$ cat config.mk
export PLATFORM = asap7
export DESIGN_NAME = if_fetch_ctrl
export DESIGN_NICKNAME = d
export VERILOG_FILES = /design/src/rtl/if_fetch_ctrl.sv
export SDC_FILE = /design/constraint.sdc
export NUM_CORES = 1
export LEC_CHECK = 0
export BUFFER_PORTS_ARGS = -buffer_cell BUFx2_ASAP7_75t_R
export CORE_AREA = 1 1 13.6 13.8
export CORNER = BC
export DETAILED_ROUTE_END_ITERATION = 10
export DIE_AREA = 0 0 14.6 14.8
export PLACE_DENSITY = 0.68
export RECOVER_POWER = 50
export SLEW_MARGIN = 40
export SYNTH_ARGS = -nofsm -noshare
export SYNTH_HDL_FRONTEND = slang
export SYNTH_SLANG_ARGS = --single-unit
$ cat constraint.sdc
# times in ps, capacitances in fF
create_clock -name clk -period 260 [get_ports clk]
set_input_delay 13 -clock clk [delete_from_list [all_inputs] [get_ports clk]]
set_output_delay 13 -clock clk [all_outputs]
set_load 3 [all_outputs]
$ cat src/rtl/if_fetch_ctrl.sv
// Fetch-stage controller: paces the PC register against a req/gnt/rvalid
// instruction memory with one fetch in flight at a time. Redirects from
// execute are buffered while a fetch is outstanding. A stalled fetch ends in
// HALT with a sticky error.
module if_fetch_ctrl #(
    parameter logic [31:0] NOP_INSTR      = 32'h0000_0013,
    parameter int unsigned TIMEOUT_CYCLES = 16,
    localparam int unsigned XLEN          = 32
) (
    input  logic            clk,
    input  logic            rst,
    input  logic [XLEN-1:0] PCF,
    input  logic            PCSrcE,
    input  logic [XLEN-1:0] PCTargetE,
    input  logic            StallD,
    output logic            imem_req,
    output logic [XLEN-1:0] imem_addr,
    input  logic            imem_gnt,
    input  logic            imem_rvalid,
    input  logic [XLEN-1:0] imem_rdata,
    output logic            StallF,
    output logic            PCSrcF,
    output logic [XLEN-1:0] PCTargetF,
    output logic [XLEN-1:0] InstrF,
    output logic            InstrValidF,
    output logic            fetch_err
);

    localparam int unsigned CNT_W = $clog2(TIMEOUT_CYCLES + 1);

    typedef enum logic [2:0] {
        IDLE  = 3'd0,
        REQ   = 3'd1,
        WAIT  = 3'd2,
        HOLD  = 3'd3,
        REDIR = 3'd4,
        HALT  = 3'd5
    } state_e;

    state_e            state_q, state_d;
    logic              redir_pend_q, redir_pend_d;
    logic [XLEN-1:0]   redir_tgt_q, redir_tgt_d;
    logic [XLEN-1:0]   instr_buf_q, instr_buf_d;
    logic [CNT_W-1:0]  tmo_cnt_q, tmo_cnt_d;
    logic              fetch_err_q, fetch_err_d;
    logic              tmo_last;

    // The memory always sees the live PC; the PC register is held while a
    // request is waiting for its grant, so the address cannot move under it.
    assign imem_addr = PCF;
    assign fetch_err = fetch_err_q;

    // One more idle cycle in REQ/WAIT would reach the timeout limit.
    assign tmo_last = (tmo_cnt_q == CNT_W'(TIMEOUT_CYCLES - 1));

    // Next-state, redirect buffering, timeout tracking and PC-side controls.
    always_comb begin
        state_d      = state_q;
        redir_pend_d = redir_pend_q;
        redir_tgt_d  = redir_tgt_q;
        instr_buf_d  = instr_buf_q;
        tmo_cnt_d    = '0;
        fetch_err_d  = fetch_err_q;
        imem_req     = 1'b0;
        StallF       = 1'b1;
        PCSrcF       = 1'b0;
        PCTargetF    = redir_tgt_q;
        InstrValidF  = 1'b0;
        InstrF       = NOP_INSTR;

        // Redirects seen while a fetch is being set up or is in flight are
        // parked here; the newest one wins.
        if (PCSrcE && (state_q inside {IDLE, REQ, WAIT})) begin
            redir_pend_d = 1'b1;
            redir_tgt_d  = PCTargetE;
        end

        unique case (state_q)
            IDLE: begin
                state_d = REQ;
            end

            REQ: begin
                imem_req = 1'b1;
                if (imem_gnt) begin
                    state_d = WAIT;
                end else if (tmo_last) begin
                    state_d     = HALT;
                    fetch_err_d = 1'b1;
                end else begin
                    tmo_cnt_d = tmo_cnt_q + CNT_W'(1);
                end
            end

            WAIT: begin
                if (imem_rvalid) begin
                    // Data fetched down a path that execute has abandoned is dropped.
                    if (redir_pend_q || PCSrcE) begin
                        state_d = REDIR;
                    end else begin
                        instr_buf_d = imem_rdata;
                        state_d     = HOLD;
                    end
                end else if (tmo_last) begin
                    state_d     = HALT;
                    fetch_err_d = 1'b1;
                end else begin
                    tmo_cnt_d = tmo_cnt_q + CNT_W'(1);
                end
            end

            HOLD: begin
                InstrValidF = !PCSrcE && !redir_pend_q;
                if (InstrValidF) begin
                    InstrF = instr_buf_q;
                end
                if (PCSrcE) begin
                    // A live redirect overrides decode back-pressure.
                    StallF       = 1'b0;
                    PCSrcF       = 1'b1;
                    PCTargetF    = PCTargetE;
                    redir_pend_d = 1'b0;
                    instr_buf_d  = NOP_INSTR;
                    state_d      = REQ;
                end else if (redir_pend_q) begin
                    StallF       = 1'b0;
                    PCSrcF       = 1'b1;
                    PCTargetF    = redir_tgt_q;
                    redir_pend_d = 1'b0;
                    instr_buf_d  = NOP_INSTR;
                    state_d      = REQ;
                end else if (!StallD) begin
                    // Decode takes the instruction at this edge; PC moves to PC+4.
                    StallF      = 1'b0;
                    instr_buf_d = NOP_INSTR;
                    state_d     = REQ;
                end
            end

            REDIR: begin
                StallF       = 1'b0;
                PCSrcF       = 1'b1;
                PCTargetF    = PCSrcE ? PCTargetE : redir_tgt_q;
                redir_pend_d = 1'b0;
                state_d      = REQ;
            end

            HALT: begin
                state_d = HALT;
            end

            default: begin
                state_d = IDLE;
            end
        endcase

        // Reset quiets the memory side and freezes the PC in the same cycle.
        if (rst) begin
            imem_req    = 1'b0;
            StallF      = 1'b1;
            PCSrcF      = 1'b0;
            InstrValidF = 1'b0;
            InstrF      = NOP_INSTR;
        end
    end

    // State and datapath registers with synchronous reset.
    always_ff @(posedge clk) begin
        if (rst) begin
            state_q      <= IDLE;
            redir_pend_q <= 1'b0;
            redir_tgt_q  <= '0;
            instr_buf_q  <= NOP_INSTR;
            tmo_cnt_q    <= '0;
            fetch_err_q  <= 1'b0;
        end else begin
            state_q      <= state_d;
            redir_pend_q <= redir_pend_d;
            redir_tgt_q  <= redir_tgt_d;
            instr_buf_q  <= instr_buf_d;
            tmo_cnt_q    <= tmo_cnt_d;
            fetch_err_q  <= fetch_err_d;
        end
    end

    // Structural invariants of the handshake and PC controls.
    a_req_holds_pc: assert property (@(posedge clk) disable iff (rst)
        imem_req |-> StallF);
    a_redirect_moves_pc: assert property (@(posedge clk) disable iff (rst)
        PCSrcF |-> !StallF);
    a_valid_only_in_hold: assert property (@(posedge clk) disable iff (rst)
        InstrValidF |-> (state_q == HOLD));
    a_err_means_halt: assert property (@(posedge clk) disable iff (rst)
        fetch_err_q |-> (state_q == HALT));
    a_addr_stable: assert property (@(posedge clk) disable iff (rst)
        (imem_req && !imem_gnt) |=> (imem_addr == $past(imem_addr)));

endmodule

Word level (Yosys, flattened, before mapping)
Index checks and enable logic that the tools add are counted.
{"block": "totals", "elab_cells": 75, "ff_bits": 74, "inputBits": 102, "output_inout_bits": 101}
{"block": "classes", "n_mux": 44, "n_addsub": 1, "n_eq_ne": 11, "reduce_logical": 13}
{"op": "32-bit 2-to-1 mux", "n": 10}
{"op": "32-bit case mux with 2 select lines", "n": 1}
{"op": "3-bit 2-to-1 mux", "n": 7}
{"op": "1-bit 2-to-1 mux", "n": 17}
{"op": "5-bit 2-to-1 mux", "n": 3}
{"op": "3-bit case mux with 5 select lines", "n": 1}
{"op": "5-bit case mux with 2 select lines", "n": 1}
{"op": "2-bit inequality test (second input constant)", "n": 4}
{"op": "1-bit case mux with 2 select lines", "n": 4}
{"op": "3-bit by 2-bit equality test with 1-bit output (second input constant)", "n": 2}
{"op": "3-bit equality test (second input constant)", "n": 2}
{"op": "5-bit by 1-bit adder with 5-bit output (second input constant)", "n": 1}
{"op": "5-bit by 4-bit equality test with 1-bit output (second input constant)", "n": 1}
{"op": "4-bit inequality test (second input constant)", "n": 1}
{"op": "4-bit AND reduction", "n": 1}
{"op": "2-bit nonzero test", "n": 2}
{"op": "2-bit OR reduction", "n": 2}
{"op": "3-bit by 1-bit equality test with 1-bit output (second input constant)", "n": 1}
{"op": "3-bit zero test", "n": 1}
{"op": "3-bit AND reduction", "n": 1}
{"op": "3-bit nonzero test", "n": 1}
{"op": "1-bit logical AND", "n": 2}
{"op": "1-bit zero test", "n": 2}
{"op": "1-bit logical OR", "n": 1}

Logic depth before layout (Yosys ltp)
Gate-level depths: netlist of the first run.
{"block": "logic_depth", "word_depth": 7, "mapped_depth": 7, "depth_no_buf": 5}

Worst setup path before layout of the first run
Ideal clock, no wire load.
{"block": "synth_path", "path_type": "reg2out", "from": "register state_q[0]", "to": "output port StallF", "path_slack_ps": 85.3, "path_stages_with_launch": 6, "arrival_time_ps": 161.7, "required_time_ps": 247.0, "path_buffers": 2, "cell_sequence": "DFFHQNx1 > BUFx3 > AND3x2 > BUFx2 > NOR2x1 > OR3x1"}
{"block": "synth_via", "elab_chain_len": 3, "elab_cells_between_ends": 4, "classes_between": "eq/ne (2); mux (2)"}
{"element": "start: declaration", "line_no": "40", "source": "state_e state_q, state_d;"}
{"element": "start signal: assignment", "line_no": "177", "source": "state_q <= state_d;"}
{"element": "3-bit equality test or 3-bit by 2-bit equality test with 1-bit output (tied branches)", "line_no": "78", "source": "unique case (state_q)"}
{"element": "1-bit case mux with 2 select lines (*)", "line_no": "78"}
{"element": "1-bit 2-to-1 mux (*)", "line_no": "158", "source": "if (rst) begin"}
{"element": "end: declaration", "line_no": "21", "source": "output logic StallF,"}
Every way passes the cells marked *; elsewhere a longest branch is shown, timed or not.

Worst setup path after layout of the first run
{"block": "layout_path", "from": "register state_q[1]", "to": "output port InstrF[0]"}
{"block": "layout_via", "elab_chain_len": 3}
{"element": "3-bit by 2-bit equality test with 1-bit output", "line_no": "78"}
{"element": "32-bit 2-to-1 mux", "line_no": "78"}
{"element": "32-bit 2-to-1 mux", "line_no": "158"}
{"element": "end: declaration", "line_no": "24", "source": "output logic [XLEN-1:0] InstrF,"}
No other way between the ends.

==> results.md, run 1 <==
- Status: finished clean
- Synth top area share: 0.346
- CP arrival: between 200 and 250 ps
- Synth warn: 1
- Final GP Congestion: 0.559
- Largest net degree at the start of global routing: 75
- CTS Root Cell: BUFx4
- Die width: 14.6 µm
- Clk slew on worst S/H paths: 17 ps
- Clock latency on the worst-skew pair: approximately 47 ps
- Core ar.: 159 µm²
- CP required: 247 ps
- Yosys cell types: 32
- IO buf count: 138
- Fraction of final layout cells sized beyond drive strength 1: 0.517
- Synth Cell Area: 62.4 µm²
- Overall Power: 1.09 mW
- Peak supply drop: 4130 µV
- FF+latch count, synth: 74
- Clock sink count: 74
- Most used cell along the critical path: NAND2x1
- H-tree depth: 3
- Routed Antenna Nets: 0
- WP buf/inv: 4
- WL final: 1460 µm
- Leak: about 48 nW
- Post-synth top area cell: DFFHQNx1
- DR vias: 5291
- Util after Layout: 0.497
- Largest delay share family, worst path: buffers and inverters
- # fillers: 804
- Rows: 47
- Overflow after GRT: 0
- Number of global-route vias before repair: 5115
- CP Max Fanout: 30
- Worst Setup End Kind: output port
- Worst hold path class: in2reg
- Ranking of synthesized cells by area: DFFHQNx1 35%, OA211x2 13%, NOR2x1 8.7%
- Power Density: 13800 nW/µm²
- CTS tree: done
- Pins over their slew limit: 0
- Fmax: 3950 MHz
- Setup TNS Final: 0 ps
- Max cap viols: 0
- Setup-failing EPs final: 0
- Die Ht: 14.8 µm
- Ys async rst share: 0
- First-pass GRT wire length: 2370 µm
- Iteration-0 DRC Markers: ~140
- RSZ-0062 raised after global routing: no
- Total GRT Usage: 0.0838
- Worst hold margin: around 1.7 ps
- Post-DR vias/cell: 6.76
- CP max stage delay: 57 ps
- Count leader, synth: DFFHQNx1
- Top FF cell, synth: DFFHQNx1
- Drt drc: 0
- Net count after synthesis: 612
- Critical path, cell by cell: INVx2 > NAND2x1 > OR5x1 > BUFx6f > INVx4 > NAND2x1 > BUFx2
- Avg Synthesized Cell Area: roughly 0.12 µm²
- Slowest cell on crit path: DFFHQNx2
- Post-route minimum period: 253 ps
- TritonCTS buffer count: 9
- Final Skew: 3.46 ps
- Area grow syn2layout: 26.6%
- Mapped Cells: between 500 and 600
- Placed cells: 672
- Max transition margin: 0.703
- Avg WL per Cell: 1.87 µm
- Final-report hold violation count: 0
- Post-synthesis sequential area ratio: 0.346
- Diodes inserted: 0
- Nets@finish: 787
- CP Launch Type: register
- Synth cell count leaders: 74 x DFFHQNx1, 68 x OA211x2, 66 x BUFx2
- Worst-margin pin slew: 95.0 ps
- Non-filler cells, final: approximately 800
- Hpwl dp: 992 µm
- Crit Path Category: reg2out
- Crit share post-route: 0.974
- Clock Path Buffers: 2
- I/O pins: 203
- Starting Density: 0.392
- Die area: 216 µm²
- Pre-antenna DRT Iters: 4
flip-flops by register name, summed over array words and instances, names as in the netlist:
name          flops
tmo_cnt_q         5
fetch_err         1
redir_pend_q      1
redir_tgt_q      32
instr_buf_q      32
state_q           3
where the power goes:
group	total, mW	switching, mW	internal, mW
clock network	0.368	0.153	0.215
registers	0.479	0.0230	0.456
logic	0.240	0.123	0.116
total	1.09	0.300	0.787
layout by cell type (no fill, tap or decap), drive strengths merged:
master,instances
BUF,259
DFFHQN,74
OA211,68
NOR2,63
INV,48
NAND2,38
AOI21,35
AND5,33
AO21,29
AND3,12
AND2,8
OA21,5
OR3,5
OAI21,2
XOR2,2
OR5,1
OA31,1
AO31,1
OR4,1
AO32,1
AO221,1
OA221,1
AOI211,1
path summary, 6_finish.rpt:
kind | endpoint | start | cells after the start | slack [ps]
worst max-delay path | InstrF[0] | state_q[1] | 7 | 7
worst min-delay path | instr_buf_q[1] | imem_rdata[1] | 4 | 2
worst max register to register | redir_tgt_q[13] | state_q[0] | 5 | 28
worst min register to register | tmo_cnt_q[4] | tmo_cnt_q[4] | 2 | 45
worst register-to-register path: stages (launching register included):
cell	delay (ps)
DFFHQNx2	54
NOR2x2	16
OR3x1	54
BUFx2	58
NAND2x1	23
OA211x2	22
metal layers:
metal	wire length (µm)	global-route usage
M5	69	0.0329
M6	2	0.00269
M2	541	0.181
M4	189	0.0351
M7	0	0
M3	662	0.159
metrics by stage:
step | area (µm²) | setup WS [ps]
after floorplan | 62.4 | 85.3
after global placement | 69.9 | 55.6
after detailed placement | 69.9 | 52.3
after CTS | 78.8 | 3.74
after global routing | 79.0 | 0.429
final | 79.0 | 6.75
area by class of cell:
cell class                 instances  area [µm²]  share of cell area
timing repair buffer             246        18.3               0.231
tap                               94        2.74              0.0347
multi-input combinational        308        32.1               0.406
sequential                        74        21.6               0.274
clock inverter                     2       0.146             0.00185
clock buffer                      13        2.06              0.0260
inverter                          46        2.08              0.0264
timing repair:
action,in CTS,in global routing
hold buffers,93,1
setup buffers,0,2
setup endpoints to repair,3,35
hold endpoints to repair,61,1
resized for setup,1,1
logic make-up after synthesis:
family | Yosys count | share of synthesized area
buffers and inverters | 128 | 0.140
XOR/XNOR | 2 | 0.00514
AND/OR/NAND/NOR | 161 | 0.246
flip-flops | 74 | 0.346
AO/OA/AOI/OAI | 145 | 0.263
Note: power is estimated with default switching activity, not from simulation.
==> inputs of run 2 (changes only) <==
--- a/config.mk
+++ b/config.mk
@@ -6,11 +6,11 @@
 export NUM_CORES = 1
 export LEC_CHECK = 0
 export BUFFER_PORTS_ARGS = -buffer_cell BUFx2_ASAP7_75t_R
-export CORE_AREA = 1 1 13.6 13.8
+export CORE_AREA = 1 1 14.5 14.7
 export CORNER = BC
+export CTS_CLUSTER_SIZE = 16
 export DETAILED_ROUTE_END_ITERATION = 10
-export DIE_AREA = 0 0 14.6 14.8
-export PLACE_DENSITY = 0.68
+export DIE_AREA = 0 0 15.5 15.7
 export RECOVER_POWER = 50
 export SLEW_MARGIN = 40
 export SYNTH_ARGS = -nofsm -noshare
==> run 2 against run 1 <==
Effect of this change: clock-buffer cell count increased by 1; largest power group unchanged; via count up 1.8%; critical path depth down 2; flip-flop and latch count did not move; cell count grew 3.3%; sequential share of layout area fell by 0.57 points; clock power decreased by 5%; total power shrank 0.78%; sequential power barely moved; critical endpoint is now PCTargetF[30]; hold slack improved by 0.36 ps; critical path type unchanged.
==> results.md, run 2 (synthesis results as in run 1) <==
- H-tree depth: 3
- Leak: approximately 49 nW
- Most frequent cells in the layout: 250 x BUFx2, 72 x DFFHQNx1, 68 x OA211x2
- Post-layout instance area: 80.7 µm²
- Worst-margin pin slew: around 170 ps
- Biggest regs: instr_buf_q x32, redir_tgt_q x32, tmo_cnt_q x5
- Final-report hold violation count: 0
- Placed cells: 681
- Diodes inserted: 0
- # fillers: just under 900
- Nets@finish: 806
- Register Area: 21.6 µm²
- Clock sink count: 74
- RSZ-0062 raised after global routing: no
- Power Density: roughly 13000 nW/µm²
- Pre-CTS setup slack: 37.9 ps
- Clock Path Buffers: 2
- CP Max Fanout: 19
- Starting Density: 0.344
- Post-route minimum period: 250 ps
- Fmax: 4000 MHz
- CTS tree: done
- IO buf count: 138
- Post-DR vias/cell: about 6.7
- Crit Path Category: reg2out
- Total GRT Usage: 0.0768
- Iteration-0 DRC Markers: between 100 and 150
- Status: finished clean
- WL final: 1560 µm
- Core ar.: 182 µm²
- Setup TNS Final: 0 ps
- Final Skew: 2.65 ps
- Avg WL per Cell: 1.92 µm
- Routed Antenna Nets: 0
- CP max stage delay: 56 ps
- Fin worst setup slack: roughly 9.7 ps
- CTS Root Cell: BUFx4
- TritonCTS buffer count: 9
- Multi-input combinational cell area: roughly 32 µm²
- Crit share post-route: 0.963
- Die Ht: roughly 16 µm
- Area grow syn2layout: 29.4%
- Hpwl dp: 1060 µm
- CP Launch Type: register
- Die area: 243 µm²
- Util after Layout: 0.444
- Overflow after GRT: 0
- Clk slew on worst S/H paths: 19 ps
- I/O pins: 203
- Rows: 50
- Worst hold path class: in2reg
- First-pass GRT wire length: 2470 µm
- Max cap viols: 0
- Pre-antenna DRT Iters: 3
- DR vias: roughly 5400
- Largest net degree at the start of global routing: 38
- CP required: ~250 ps
- Number of global-route vias before repair: 5119
- Post-DP Area: 70.2 µm²
- Fraction of final layout cells sized beyond drive strength 1: 0.529
- Slowest cell on crit path: DFFHQNx2
- Die width: 15.5 µm
- Worst Setup End Kind: output port
- Peak supply drop: 3970 µV
- Final GP Congestion: 0.574
- Max transition margin: 0.474
- Clock latency on the worst-skew pair: about 47 ps
- Non-filler cells, final: 809
- Pins over their slew limit: 0
- Setup-failing EPs final: 0
- CP arrival: 237 ps
- Critical path, cell by cell: AND3x2 > BUFx3 > OA211x2 > AOI21x1 > BUFx2
- Most common cell after layout, fill and taps aside: BUFx2
- Drt drc: 0
run 2: what timing repair did:
item	4_1_cts	5_1_grt
cloned	0	1
pin swaps	0	1
hold buffers	97	12
endpoints found under the hold margin	64	12
resized for setup	3	8
setup endpoints to repair	36	44
setup buffers	0	2
run 2: final timing paths:
path	endpoint	from	slack, ps	cells after the start
max	PCTargetF[30]	state_q[0]	10	5
min reg2reg	tmo_cnt_q[4]	tmo_cnt_q[4]	44	2
max reg2reg	redir_tgt_q[1]	state_q[0]	26	5
min	instr_buf_q[14]	imem_rdata[14]	2	4
run 2: metrics by stage:
step	hold slack (ps)	total power [mW]
floorplan	24.1	0.670
global placement	26.1	0.702
detailed placement	26.1	0.703
CTS	0.0505	1.07
global route	0.0595	1.11
finish	2.08	1.08
run 2: worst max-delay path, delay by kind of cell (launching register included):
kind / cells / cell delay (ps)
and+or+nand+nor: 1 / 45
AOI/OAI and AO/OA: 2 / 33
DFF: 1 / 56
buffers and inverters: 2 / 50
run 2: where the power goes:
group          internal (mW)  switching, mW
clock network          0.191          0.159
logic                  0.124          0.126
registers              0.456         0.0229
run 2: area by class of cell:
cell class / instances / share of cell area
clock buffer: 14 / 0.0240
tap: 100 / 0.0361
clock inverter: 2 / 0.00181
inverter: 46 / 0.0260
timing repair buffer: 265 / 0.246
multi-input combinational: 308 / 0.398
sequential: 74 / 0.268
run 2: metal layers:
metal,vias to the layer above,routed length [µm],GRT usage
M3,368,671,0.134
M6,0,0,0.000778
M2,2757,623,0.180
M4,120,190,0.0364
M7,-,0,0
M5,6,69,0.0270
M1,2136,-,-
==> inputs of run 3 (changes only) <==
==> constraint.sdc (replaced) <==
# times in ps, capacitances in fF
create_clock -name clk -period 255 [get_ports clk]
set_input_delay 12.75 -clock clk [delete_from_list [all_inputs] [get_ports clk]]
set_output_delay 12.75 -clock clk [all_outputs]
set_load 3 [all_outputs]
==> run 3 against run 2 <==
Effect of this change: utilization grew 0.34 points; total power grew 0.65%; worst setup slack lost 2.6 ps; via count grew 1.2%; global-route usage is essentially flat; register-to-register slack gained 10 ps; first-iteration DRC count grew 26%; wire length is essentially flat; die area is the same; clock skew grew 0.28 ps; clock-buffer cell count shrank 2; combinational power grew 3%; critical path type unchanged; critical endpoint is now InstrF[9].
==> results.md, run 3 (synthesis results as in run 1) <==
- Clock Path Buffers: 2
- Power Density: 13400 nW/µm²
- Worst hold path class: in2reg
- Clk slew on worst S/H paths: 19 ps
- WL final: around 1600 µm
- Routed Antenna Nets: 0
- Leak: 49.7 nW
- CP required: 242 ps
- Core ar.: 182 µm²
- DR vias: 5453
- CP arrival: 235 ps
- R2r worst-path depth: 5
- Crit Path Category: reg2out
- Overall Power: 1.09 mW
- Most common cell after layout, fill and taps aside: BUFx2
- Worst-margin pin slew: 152 ps
- Overflow after GRT: 0
- Slowest cell on crit path: DFFHQNx1
- First-pass GRT wire length: 2490 µm
- Largest delay share family, worst path: buffers and inverters
- Die width: about 16 µm
- M4 wire len: 189 µm
- Die Ht: 15.7 µm
- Worst Setup End Kind: output port
- IO buf count: 138
- Total GRT Usage: 0.0773
- Rows: 50
- DR WL M3: approximately 660 µm
- Die area: between 200 and 250 µm²
- TritonCTS buffer count: 9
- Fmax: 4030 MHz
- Pre-CTS setup slack: around 36 ps
- Iteration-0 DRC Markers: 177
- Setup-failing EPs final: 0
- Starting Density: 0.344
- CP Launch Type: register
- Clock latency on the worst-skew pair: 48 ps
- Avg WL per Cell: 1.90 µm
- Largest net degree at the start of global routing: 66
- Status: finished clean
- Fin worst setup slack: 7.14 ps
- Drt drc: 0
- Post-DP Area: 70.0 µm²
- Peak supply drop: 3480 µV
- WP buf/inv: 3
- Post-route minimum period: ~250 ps
- Hold Path Cell Cnt: 4
- Crit share post-route: 0.972
- H-tree depth: 3
- Worst hold margin: between 2 and 3 ps
- Biggest regs: instr_buf_q x32, redir_tgt_q x32, tmo_cnt_q x5
- Post-DR vias/cell: 6.66
- Critical Path Stages: 5
- Diodes inserted: 0
- Critical path, cell by cell: BUFx6f > OR5x1 > BUFx10 > NOR2x1 > BUFx2
- Pre-antenna DRT Iters: 3
- Max cap viols: 0
- I/O pins: slightly above 200
- Hpwl dp: 1030 µm
- Final Skew: between 2 and 3 ps
- Fraction of final layout cells sized beyond drive strength 1: 0.537
- CTS Root Cell: BUFx4
- Most frequent cells in the layout: 262 x BUFx2, 73 x DFFHQNx1, 68 x OA211x2
- CTS tree: done
- WL M2: 627 µm
- CP max stage delay: 53 ps
- Number of global-route vias before repair: 5111
- Max transition margin: 0.526
- Pins over their slew limit: 0
- Final GP Congestion: roughly 0.58
- Post-layout instance area: 81.3 µm²
- Final-report hold violation count: 0
- CP Max Fanout: 37
- Area grow syn2layout: 30.3%
- Nets@finish: 816
- Clock sink count: between 70 and 80
[run 3: cell count changes in the layout (fill, tap and decap cells not counted), moves of 2 or more]
cell,change
OR3x2,+2
BUFx2,+12
BUFx6f,+2
BUFx3,-2
OR3x1,-2
[run 3: path summary, 6_finish.rpt]
check,start,to,slack (ps)
min reg2reg,tmo_cnt_q[4],tmo_cnt_q[4],44
max reg2reg,state_q[1],redir_tgt_q[26],37
max,state_q[0],InstrF[9],7
min,imem_rdata[3],instr_buf_q[3],3
[run 3: layout make-up]
class,instances,area (µm²)
Inverter,46,2.10
Timing Repair Buffer,275,20.5
Clock buffer,12,1.59
Multi-Input combinational cell,308,32.3
Tap cell,100,2.92
Fill cell,899,100
Sequential cell,74,21.6
Clock inverter,4,0.365
[run 3: routing by layer]
metal,vias up,global-route usage,part of all wire
M5,6,0.0294,0.050
M4,119,0.0342,0.12
M7,-,0,0
M1,2156,-,-
M2,2793,0.187,0.40
M6,0,0.000778,0
M3,379,0.130,0.42
[run 3: per-stage QoR]
stage / utilization / setup TNS (ps) / std cells
floorplan: - / 0 / 510
global placement: 0.385 / 0 / 678
detailed placement: 0.385 / 0 / 678
CTS: 0.446 / 0 / 815
finish: 0.448 / 0 / 819
global route: 0.448 / -0.431 / 819
[run 3: worst reg2reg max path, stage by stage, from the launching register on]
cell	delay [ps]
DFFHQNx2	56
NOR2x2	15
OR3x2	26
BUFx3	51
NAND2x1	40
OA211x2	23
[run 3: what timing repair did]
action | in CTS | in global routing
gates resized for setup | 5 | 4
cloned | 0 | 0
setup buffers | 1 | 0
endpoints found under the hold margin | 66 | 4
hold buffers | 120 | 4
setup endpoints to repair | 58 | 38
pin swaps | 0 | 0
[run 3: where the power goes]
group | switching, mW | internal, mW
logic | 0.129 | 0.129
registers | 0.0228 | 0.464
clock network | 0.175 | 0.166
total | 0.327 | 0.759
